[config.mk]
export PLATFORM = asap7
export DESIGN_NAME = serial_frame_tx
export DESIGN_NICKNAME = d
export VERILOG_FILES = /design/src/rtl/serial_frame_tx.sv
export SDC_FILE = /design/constraint.sdc
export NUM_CORES = 1
export LEC_CHECK = 0
export BUFFER_PORTS_ARGS = -buffer_cell BUFx2_ASAP7_75t_R
export CORE_MARGIN = 1.5
export CORE_UTILIZATION = 55
export CORNER = TC
export CTS_BUF_LIST = BUFx8_ASAP7_75t_R BUFx16f_ASAP7_75t_R
export DETAILED_ROUTE_END_ITERATION = 8
export PLACE_DENSITY = 0.78
export SYNTH_ARGS = -nofsm -noshare
export SYNTH_HDL_FRONTEND = slang
export SYNTH_SLANG_ARGS = --single-unit
[constraint.sdc]
# times in ps, capacitances in fF
create_clock -name clk -period 380 [get_ports clk]
set_clock_uncertainty 15 [all_clocks]
set_input_delay 19 -clock clk [delete_from_list [all_inputs] [get_ports clk]]
set_output_delay 19 -clock clk [all_outputs]
set_load 5 [all_outputs]
[src/rtl/serial_frame_tx.sv]
// serial_frame_tx
//   Latches a parallel word on a start request and sends it on a single-bit
//   line as a start bit (0), DATA_W data bits LSB first, an optional parity
//   bit and STOP_BITS stop bits (1). Every bit is held for CLKS_PER_BIT clocks.
//
// Parameters
//   DATA_W       data bits per frame (1..32)
//   CLKS_PER_BIT clocks per bit time (>=1)
//   STOP_BITS    number of stop bits (1 or 2)
//   PARITY_EN    1 = parity bit after the data bits
//   PARITY_ODD   0 = even parity, 1 = odd parity
//
// Ports
//   clk        rising-edge clock
//   reset      synchronous, active-high; aborts a frame in flight
//   start      frame request, only sampled while idle
//   d          parallel data, captured on the accepting edge
//   busy       high while a frame is on the line
//   y          serial line, idles high
//   done       one-cycle pulse in the idle cycle after the last stop bit
//   state_dbg  current FSM state (0 idle, 1 start, 2 data, 3 parity, 4 stop)
//
// Handshake: start is a single-cycle request. It is accepted on any rising
// edge where the FSM is idle (including the done cycle) and reset is low;
// requests while busy are dropped, never queued.
module serial_frame_tx #(
  parameter int DATA_W       = 8,
  parameter int CLKS_PER_BIT = 4,
  parameter int STOP_BITS    = 1,
  parameter int PARITY_EN    = 0,
  parameter int PARITY_ODD   = 0
) (
  input  logic              clk,
  input  logic              reset,
  input  logic              start,
  input  logic [DATA_W-1:0] d,
  output logic              busy,
  output logic              y,
  output logic              done,
  output logic [2:0]        state_dbg
);

  typedef enum logic [2:0] {
    S_IDLE   = 3'd0,
    S_START  = 3'd1,
    S_DATA   = 3'd2,
    S_PARITY = 3'd3,
    S_STOP   = 3'd4
  } state_t;

  localparam int CW = (CLKS_PER_BIT > 1) ? $clog2(CLKS_PER_BIT) : 1;
  localparam int BW = (DATA_W > 1) ? $clog2(DATA_W) : 1;

  localparam logic [CW-1:0] CNT_LAST  = CW'(CLKS_PER_BIT - 1);
  localparam logic [BW-1:0] BIT_LAST  = BW'(DATA_W - 1);
  // A single stop-index bit is enough for one or two stop bits.
  localparam logic          STOP_LAST = (STOP_BITS == 2);
  // Seeding the accumulator with the odd flag folds the odd/even choice in.
  localparam logic          PAR_INIT  = (PARITY_ODD != 0);
  localparam logic          HAS_PAR   = (PARITY_EN != 0);

  state_t            state, state_nx;
  logic [DATA_W-1:0] shift;
  logic [CW-1:0]     cnt;
  logic [BW-1:0]     bit_idx;
  logic              stop_idx;
  logic              par;
  logic              done_q;

  logic bit_end;
  logic last_data;
  logic last_stop;

  assign bit_end   = (cnt == CNT_LAST);
  assign last_data = (bit_idx == BIT_LAST);
  assign last_stop = (stop_idx == STOP_LAST);

  // State and datapath registers.
  always_ff @(posedge clk) begin
    if (reset) begin
      state    <= S_IDLE;
      shift    <= '0;
      cnt      <= '0;
      bit_idx  <= '0;
      stop_idx <= 1'b0;
      par      <= 1'b0;
      done_q   <= 1'b0;
    end else begin
      state  <= state_nx;
      done_q <= (state == S_STOP) && bit_end && last_stop;

      if (state == S_IDLE) begin
        if (start) begin
          shift    <= d;
          cnt      <= '0;
          bit_idx  <= '0;
          stop_idx <= 1'b0;
          par      <= PAR_INIT;
        end
      end else begin
        cnt <= bit_end ? '0 : cnt + 1'b1;

        if (state == S_DATA && bit_end) begin
          shift   <= shift >> 1;
          par     <= par ^ shift[0];
          bit_idx <= last_data ? '0 : bit_idx + 1'b1;
        end

        if (state == S_STOP && bit_end) begin
          stop_idx <= last_stop ? 1'b0 : stop_idx + 1'b1;
        end
      end
    end
  end

  // Next-state logic.
  always_comb begin
    state_nx = state;
    unique case (state)
      S_IDLE:   if (start) state_nx = S_START;
      S_START:  if (bit_end) state_nx = S_DATA;
      S_DATA:   if (bit_end && last_data) state_nx = HAS_PAR ? S_PARITY : S_STOP;
      S_PARITY: if (bit_end) state_nx = S_STOP;
      S_STOP:   if (bit_end && last_stop) state_nx = S_IDLE;
      default:  state_nx = S_IDLE;
    endcase
  end

  // Outputs decoded from registers only.
  always_comb begin
    y    = 1'b1;
    busy = 1'b1;
    unique case (state)
      S_IDLE:   busy = 1'b0;
      S_START:  y = 1'b0;
      S_DATA:   y = shift[0];
      S_PARITY: y = par;
      S_STOP:   y = 1'b1;
      default:  busy = 1'b0;
    endcase
  end

  assign done      = done_q;
  assign state_dbg = state;

endmodule

==> metrics.md, run 1 <==
| Metric | Value |
|---|---|
| Clock latency on the worst-skew pair | approximately 45 ps |
| Die Ht | between 8 and 9 um |
| Non-Filler Instances | ~160 |
| Critical path endpoint category | flop |
| Leakage | 0.01312 uW |
| Root Buffer | BUFx8 |
| DRC Markers | 0 |
| Final WL | 263 um |
| Mapped Avg Cell Area | 0.1320 sq um |
| Worst slack, placed | around 82 ps |
| Largest net degree at the start of global routing | 19 |
| CTS tree | done |
| Hold Vio Cnt, Final | 0 |
| I/O Buffers | 16 |
| First-pass GRT wire length | 444 um |
| Chip width | 8.091 um |
| Syn Inst Count | 108 |
| M4 Routed Length | 25 um |
| Post-DP HPWL | 192.1 um |
| Final number of setup-violating endpoints | 0 |
| Peak Freq | 3263 MHz |
| Slew Viols, Final | 0 |
| Required time worst endpoint | 394 ps |
| Mapped Nets | between 100 and 150 |
| Ports | 17 |
| Synthesis-to-layout area growth | 15.95% |
| Post-synth cell types | 27 |
| Top cell type's share of synthesized area | between 30 and 40% |
| Share of layout cells above drive strength 1 | ~37% |
| Fin crit share | 80.64% |
| Clock sink count | 18 |
| Gr ovfl total | 0 |
| Inserted Diodes | 0 |
| Status | completed |
| WL/cell | 1.654 um |
| Hold slack | between 5 and 6 ps |
| Initial Utilization | 57.80% |
| Area contributors post-synth | DFFHQNx1 37%, AOI211x1 8.6%, OA211x2 7.4%, NAND2x1 6.1%, NOR2x1 3.7% |
| Mapped Area | roughly 14 sq um |
| Rel. slew slack | 54.15% |
| Wl on M2 | 94 um |
| Setup CP Type | flop to flop |
| WL M3 | between 100 and 150 um |
| Vias post-DR | 1,000 |
| Cts hold-fix bufs | 2 |
| Routed Antenna Nets | 0 |
| Maxcap violations | 0 |
| Num CTS Buffers | 3 |
| Final Worst Setup Slack | 73.55 ps |
| GP Congestion | 0.4885 |
| H-tree depth | 1 |
| Worst VDD drop | 0.004514 V |
| Setup TNS | 0 ps |
| RSZ-0062 raised after global routing | no |
| Critical path arrival | roughly 320 ps |
| Flop and latch count out of synthesis | 18 |
| Warnings, synthesis | 1 |
| First drt pass iteration count | 4 |
| Nets | 135 |
| Row cnt | 18 |
| Seq/Total Area, Yosys | between 30% and 40% |
| Startpoint types | flop |
| DRT iter0 DRCs | 61 |
| Dpl cells | 153 |
| Crit path time final | 306.4 ps |
| HP Class | input pin to flop |
| Vias in the first global route | approximately 980 |
| Drt via density | 6.289 |
| Worst-path clk slew | around 16 ps |
| CP max FO | 13 |
| Core area | 24.67 sq um |
| Area leader, netlist | DFFHQNx1 |
| Pwr dens | 10,850 nW/um^2 |
| Die area | 65.46 sq um |
| Actual slew at the worst max-slew pin | 146.7 ps |
| GRT Util Overall | 5.219% |
| Resized cells post-CTS | 0 |
| Max Root-Sink Buffers | 2 |
| Post-CTS Repair Setup Buffers | 0 |
| Power consumption | 179.3 uW |
worst max-delay path: stages (launching register included):
cell	delay, ps
DFFHQNx1	90
OR3x1	33
AO21x2	44
INVx1	38
OA211x2	50
AOI211x1	16
cells by family after synthesis:
logic type,synth area share (%)
DFF,36.81
xor gates and xnor gates,1.125
buffers and inverters,9.509
and+or+nand+nor,24.13
AOI/OAI and AO/OA,28.43
cells in the mapped netlist, drive strengths merged:
library cell  instances
OA222                 1
AOI21                 1
DFFHQN               18
AND4                  2
AND5                  1
INV                  12
BUF                   7
OAI21                 2
XNOR2                 1
AO32                  3
AO221                 1
OA21                  3
OR2                   4
NAND2                11
AND3                  5
AND2                  3
AOI211                7
NOR2                  6
AO21                  5
OA211                 9
OR3                   6
path summary, 6_finish.rpt:
kind	from	endpoint	slack [ps]	depth (start not counted)
worst max-delay path	state_dbg[1]	shift[4]	74	5
worst min-delay path	d[1]	shift[1]	6	4
worst max register to register	state_dbg[1]	shift[4]	74	5
worst min register to register	shift[5]	shift[5]	44	1
flip-flops by register name, summed over array words and instances (netlist names):
name,count
state_dbg,3
par,1
shift,8
cnt,2
done,1
bit_idx,3
power breakdown:
group / internal [uW] / switching, uW
sequential: 65.9 / 7.63
clock: 35.6 / 18.5
combinational: 22.9 / 28.8
total: 124 / 55.0
placed cells by master (no fill, tap or decap), types with 4 or more instances in the layout:
cell / netlist / final
AO21x1: 4 / 4
DFFHQNx1: 18 / 18
NOR2x1: 6 / 6
BUFx8: 0 / 4
INVx1: 11 / 11
OR3x1: 6 / 6
OR2x2: 4 / 4
NAND2x1: 10 / 10
OA211x2: 9 / 9
BUFx2: 2 / 18
AND3x1: 5 / 5
AOI211x1: 7 / 7
routing by layer:
metal	share of wire, %	up-vias	track usage (%)
M7	0	-	0
M1	-	411	-
M4	9.5	20	1.968
M6	0	0	0
M5	4.9	0	2.188
M2	36	505	10.98
M3	49	64	10.30
area by class of cell:
type / instances / area (sq um)
sequential: 18 / 5.249
clock buffer: 4 / 0.6998
fill: 130 / 8.136
tap: 36 / 1.050
inverter: 12 / 0.5686
multi-input combinational: 71 / 7.655
timing repair buffer: 18 / 1.312
metrics by stage:
step	instance area, sq um	util (%)
after floorplan	14.26	-
after global placement	15.69	63.59
after detailed placement	15.69	63.59
after CTS	16.53	67.02
after global routing	16.53	67.02
final	16.53	67.02
Power figures use the tool's default switching activity.
==> inputs of run 2 (changes only) <==
CORE_UTILIZATION = 50   (was 55)
PLACE_DENSITY = 0.75   (was 0.78)
clock period = 257 ps   (was 380 ps; I/O delays follow)
==> run 2 against run 1 <==
  * The flow now finishes with violations (negative hold slack, negative setup slack)
  * Register-to-register slack got worse by 74 ps
  * Clock-buffer cell count unchanged
  * Maximum frequency increased by 19%
  * Total power increased by 60%
  * Die area increased by 6.2%
  * First-iteration DRC count decreased by 52%
  * Sequential cell count unchanged
  * Clock power increased by 50%
  * Cell area increased by 13%
  * Wire length increased by 2.7%
  * Worst setup slack got worse by 74 ps
  * Largest power group unchanged
  * Highest routed layer unchanged
==> metrics.md, run 2 (synthesized netlist as in run 1, its figures left out) <==
| Metric | Value |
|---|---|
| Status | finished with violations |
| Failing checks | negative hold slack, negative setup slack |
| GRT Util Overall | 5.156% (-0.063 points) |
| Hold slack | -0.7142 ps (-6.240 ps) |
| Actual slew at the worst max-slew pin | 58.43 ps (-88.28 ps) |
| Combinational share of power | 35.7% (+6.9 points) |
| Largest net degree at the start of global routing | 11 (-8) |
| Filler instances | 133 (+2.3%) |
| WL M3 | 132 um (+2.3%) |
| Row cnt | 19 (+1) |
| Drt via density | 6.136 (-2.4%) |
| Pint | 201.3 uW (+62%) |
| Cells along the critical path | BUFx6f, OR3x1, AO21x2, OR3x1, NAND2x1, OA211x2 |
| Maxcap violations | 0 (unchanged) |
| Cell repeated most along the worst path | OR3x1 |
| WL/cell | 1.467 um (-11%) |
| Net Sw Power | 86.34 uW (+57%) |
| Die area | 69.56 sq um (+6.2%) |
| Rel. slew slack | 81.74% (+28 points) |
| Critical path arrival | 277 ps (-43 ps) |
| Core area | 27.15 sq um (+10%) |
| First-pass GRT wire length | 468 um (+5.4%) |
| Max Root-Sink Buffers | 2 (unchanged) |
| Power share of the sequential group | 36.2% (-4.8 points) |
| Pwr dens | 15,340 nW/um^2 (+41%) |
| Critical path endpoint category | flop |
| Wl on M2 | 103 um (+9.6%) |
| I/O Buffers | 16 (unchanged) |
| Num CTS Buffers | 3 (unchanged) |
| Clock sink count | 18 (unchanged) |
| Most common cell after layout, fill and taps aside | BUFx2 |
| Routed Antenna Nets | 0 (unchanged) |
| Power consumption | 287.7 uW (+60%) |
| Sw frac | 30.01% (-0.66 points) |
| Share of layout cells above drive strength 1 | 50.00% (+13 points) |
| Vias post-DR | 1,129 (+13%) |
| Peak Freq | 3883 MHz (+19%) |
| Root Buffer | BUFx8 |
| Crit path time final | 257.6 ps (-48.88 ps) |
| Worst VDD drop | 0.007680 V (+70%) |
| H-tree depth | 1 (unchanged) |
| Max reg flops | 8 (unchanged) |
| Synthesis-to-layout area growth | 31.50% |
| Inserted Diodes | 0 (unchanged) |
| Vias in the first global route | 1,073 (+9.8%) |
| Worst-path clk slew | 15 ps (about the same) |
| Commonest non-fill, non-tap cells in the layout | 24 x BUFx2, 16 x DFFHQNx1, 15 x BUFx3 |
| Largest reg by FF count | shift |
| Post-DP HPWL | 195.6 um (+1.8%) |
| First drt pass iteration count | 2 (-2) |
| M4 Routed Length | 18 um (-28%) |
| CP max FO | 7 (-6) |
| Gr ovfl total | 0 (unchanged) |
| Setup CP Type | flop to flop |
| Setup TNS | -0.6975 ps (-0.6975 ps) |
| Chip width | 8.340 um (+3.1%) |
| Die Ht | 8.340 um (+3.1%) |
| CTS tree | done |
| Clock power frac | 28.1% (-2.1 points) |
| Required time worst endpoint | 276 ps (-118 ps) |
| Hold Vio Cnt, Final | 1 (+1) |
| GP Congestion | 0.4850 (-0.72%) |
| Slew Viols, Final | 0 (unchanged) |
| Startpoint types | flop |
| Fin crit share | 100.2% (+20 points) |
| Critical-path top delay cell | DFFHQNx2 |
| RSZ-0062 raised after global routing | yes |
| HP Class | input pin to flop |
| Ports | 17 (unchanged) |
| Max stage delay on crit path | 65 ps (-25 ps) |
| Final number of setup-violating endpoints | 2 (+2) |
| Final WL | 270 um (+2.7%) |
| Leakage | 0.01666 uW (+27%) |
| Clock latency on the worst-skew pair | 45 ps (about the same) |
| Nets | 158 (+17%) |
| Final Worst Setup Slack | -0.5618 ps (-74.12 ps) |
| DRT iter0 DRCs | 29 (-52%) |
| Initial Utilization | 52.52% (-5.3 points) |
| DRC Markers | 0 (unchanged) |
==> run 2: cell types whose count changed in the layout (fill, tap and decap cells not counted), sizes merged <==
cell / before / now
BUF: 22 / 45
==> run 2: final cells by class <==
cell class | count | area, sq um | area share [%]
multi-input combinational | 71 | 7.713 | 41.14
sequential | 18 | 5.278 | 28.15
timing repair buffer | 41 | 3.353 | 17.88
tap | 38 | 1.108 | 5.910
clock buffer | 4 | 0.6998 | 3.732
inverter | 12 | 0.5978 | 3.188
==> run 2: layer usage <==
| layer | up-vias | share of wire [%] | track usage [%] |
|---|---|---|---|
| M2 | 599 | 38 | 11.35 |
| M4 | 17 | 6.7 | 1.430 |
| M7 | - | 0 | 0 |
| M3 | 56 | 49 | 10.14 |
| M1 | 457 | - | - |
| M5 | 0 | 5.2 | 2.180 |
| M6 | 0 | 0 | 0 |
==> run 2: power by group through the flow <==
stage | logic, uW | registers [uW] | clock network (uW)
global placement | 89.1 | 107 | 0
CTS | 97.3 | 104 | 80.9
finish | 103 | 104 | 80.9
floorplan | 73.1 | 107 | 0
global route | 107 | 105 | 84.3
detailed placement | 90.3 | 107 | 0
==> run 2: through the flow <==
stage	std cells	hold WS (ps)	instance area (sq um)	util [%]	setup slack, ps
2_1_floorplan	108	10.24	14.26	-	0.6391
3_5_place_dp	167	33.91	16.80	61.87	-5.256
4_1_cts	182	0.1701	18.46	67.99	-5.401
6_report	184	-0.7142	18.75	69.07	-0.5618
5_1_grt	184	1.840	18.75	69.07	-4.899
3_3_place_gp	167	33.24	16.80	61.87	-2.181
==> run 2: worst max-delay path: cells and delay by family (launching register included) <==
family                 cells  cell delay, ps
AO/OA/AOI/OAI              2              65
buffers and inverters      1              25
flip-flops                 1              65
AND/OR/NAND/NOR            3              76
==> run 2: worst paths after layout <==
path	depth (start not counted)	slack, ps	endpoint	from
hold reg to reg	1	43	shift[2]	shift[2]
setup / recovery	6	-0.6	bit_idx[2]	state_dbg[1]
hold / removal	4	-0.7	shift[4]	d[4]
setup reg to reg	6	-0.6	bit_idx[2]	state_dbg[1]
==> run 2: repair_timing <==
action	4_1_cts	5_1_grt
endpoints found under the setup margin	8	12
setup buffers	2	4
pin swaps	0	9
hold buffers	9	0
gates resized for setup	5	5
endpoints found under the hold margin	9	0
==> inputs of run 3 (changes only) <==
CORE_MARGIN = 1   (was 1.5)
==> run 3 against run 2 <==
  * The run ends with negative setup slack unresolved
  * Total power grew 1.2%
  * Clock-buffer cell count stayed put
  * Cell area grew 0.86%
  * Die area down 23%
==> metrics.md, run 3 (synthesized netlist as in run 1, its figures left out) <==
| Metric | Value |
|---|---|
| Status | finished with violations |
| Failing checks | negative setup slack |
| DRT iter0 DRCs | 39 (+34%) |
| Placed standard-cell area | 16.68 sq um (-0.69%) |
| First-pass GRT wire length | 446 um (-4.7%) |
| Crit path time final | 257.9 ps (+0.3466 ps) |
| I/O Buffers | 16 (unchanged) |
| Nets | 158 (unchanged) |
| Worst slack, placed | -4.532 ps (+0.7243 ps) |
| Critical path endpoint category | flop |
| Post-DP HPWL | 178.4 um (-8.8%) |
| Die area | 53.88 sq um (-23%) |
| Commonest non-fill, non-tap cells in the layout | 24 x BUFx2, 17 x DFFHQNx1, 12 x BUFx3 |
| Dpl cells | 165 (-1.2%) |
| Worst VDD drop | 0.007143 V (-7.0%) |
| Filler instances | 128 (-3.8%) |
| Non-Filler Instances | 184 (unchanged) |
| WL/cell | 1.413 um (-3.7%) |
| Final Worst Setup Slack | -0.9084 ps (-0.3466 ps) |
| Drt via density | 6.152 (+0.27%) |
| DRC Markers | 0 (unchanged) |
| CP max FO | 6 (-1) |
| Initial Utilization | 52.52% (unchanged) |
| Num CTS Buffers | 3 (unchanged) |
| Actual slew at the worst max-slew pin | 66.38 ps (+7.956 ps) |
| Net Sw Power | 86.95 uW (+0.71%) |
| Rel. slew slack | 79.26% (-2.5 points) |
| R2r setup slk | -0.9 ps (about the same) |
| CTS tree | done |
| Slew Viols, Final | 0 (unchanged) |
| RSZ-0062 raised after global routing | yes |
| Startpoint types | flop |
| Peak Freq | 3877 MHz (-0.13%) |
| Max Root-Sink Buffers | 2 (unchanged) |
| Largest reg by FF count | shift |
| WL M3 | 121 um (-8.3%) |
| Row cnt | 19 (unchanged) |
| Chip width | 7.340 um (-12%) |
| Core area | 27.15 sq um (unchanged) |
| Ports | 17 (unchanged) |
| Maxcap violations | 0 (unchanged) |
| Clock sink count | 18 (unchanged) |
| Largest net degree at the start of global routing | 11 (unchanged) |
| H-tree depth | 1 (unchanged) |
| Sw frac | 29.88% (-0.13 points) |
| Final number of setup-violating endpoints | 2 (unchanged) |
| Clock power frac | 27.8% (-0.3 points) |
| Hold Vio Cnt, Final | 0 (-1) |
| Required time worst endpoint | 276 ps (about the same) |
| Gr ovfl total | 0 (unchanged) |
| Combinational share of power | 36.4% (+0.7 points) |
| Critical path arrival | 276 ps (about the same) |
| Pwr dens | 15,390 nW/um^2 (+0.30%) |
| Root Buffer | BUFx8 |
| GP Congestion | 0.4677 (-3.6%) |
| Routed Antenna Nets | 0 (unchanged) |
| Fin crit share | 100.4% (+0.13 points) |
| Synthesis-to-layout area growth | 32.62% |
| Vias post-DR | 1,132 (+0.27%) |
| Share of layout cells above drive strength 1 | 49.32% (-0.68 points) |
| Vias in the first global route | 1,106 (+3.1%) |
| Die Ht | 7.340 um (-12%) |
| HP Class | input pin to flop |
| Design area | 18.91 sq um (+0.86%) |
| Max reg flops | 8 (unchanged) |
| Setup CP Type | flop to flop |
| Power consumption | 291.0 uW (+1.2%) |
| Wl on M2 | 105 um (+1.9%) |
| Final WL | 260 um (-3.7%) |
| Power share of the sequential group | 35.8% (-0.4 points) |
| Most common cell after layout, fill and taps aside | BUFx2 |
| Inserted Diodes | 0 (unchanged) |
| Pint | 204.0 uW (+1.3%) |
| Worst-path clk slew | 15 ps (about the same) |
| GRT Util Overall | 6.554% (+1.4 points) |
| M4 Routed Length | 20 um (+11%) |
| Leakage | 0.01681 uW (+0.91%) |
| First drt pass iteration count | 2 (unchanged) |
| Clock latency on the worst-skew pair | 44 ps (about the same) |
[run 3: critical path, stage by stage, from the launching register on]
cell	delay [ps]
DFFHQNx2	66
BUFx6f	26
AND2x4	19
XNOR2x2	29
OA222x2	38
AND4x1	31
OA21x2	21
[run 3: power groups by stage]
stage / clock network [uW] / registers, uW / logic (uW)
2_1_floorplan: 0 / 107 / 73.1
3_3_place_gp: 0 / 107 / 88.3
3_5_place_dp: 0 / 107 / 89.1
4_1_cts: 81.3 / 104 / 99.4
5_1_grt: 83.4 / 105 / 110
6_report: 80.9 / 104 / 106
[run 3: area by class of cell]
type	count	area, sq um	area share, %
clock buffer	4	0.6998	3.701
multi-input combinational	71	7.713	40.79
inverter	12	0.5978	3.161
tap	38	1.108	5.860
timing repair buffer	41	3.528	18.66
sequential	18	5.263	27.83
[run 3: path summary, 6_finish.rpt]
check	start	to	depth (start not counted)
worst min register to register	shift[6]	shift[6]	1
worst max register to register	state_dbg[1]	state_dbg[1]	6
worst min-delay path	d[0]	shift[0]	4
worst max-delay path	state_dbg[1]	state_dbg[1]	6
[run 3: what timing repair did]
item | in CTS | in global routing
gates resized for setup | 6 | 5
setup buffers | 4 | 3
setup endpoints to repair | 2 | 12
hold buffers | 9 | 0
pin swaps | 2 | 5
endpoints found under the hold margin | 9 | 0
[run 3: routing by layer]
metal	vias up	track usage (%)	part of all wire [%]
M4	16	2.496	7.7
M7	-	0	0
M1	457	-	-
M2	605	14.79	40
M3	54	12.19	47
M6	0	0	0
M5	0	2.716	5.4
[run 3: metrics by stage]
stage | hold slack [ps] | setup TNS, ps | util, %
after floorplan | 10.24 | 0 | -
after global placement | 32.96 | -0.3067 | 61.44
after detailed placement | 33.75 | -4.532 | 61.44
after CTS | 0.1067 | -8.583 | 67.94
after global routing | 0.6270 | -12.67 | 69.66
final | 0.5964 | -1.084 | 69.66
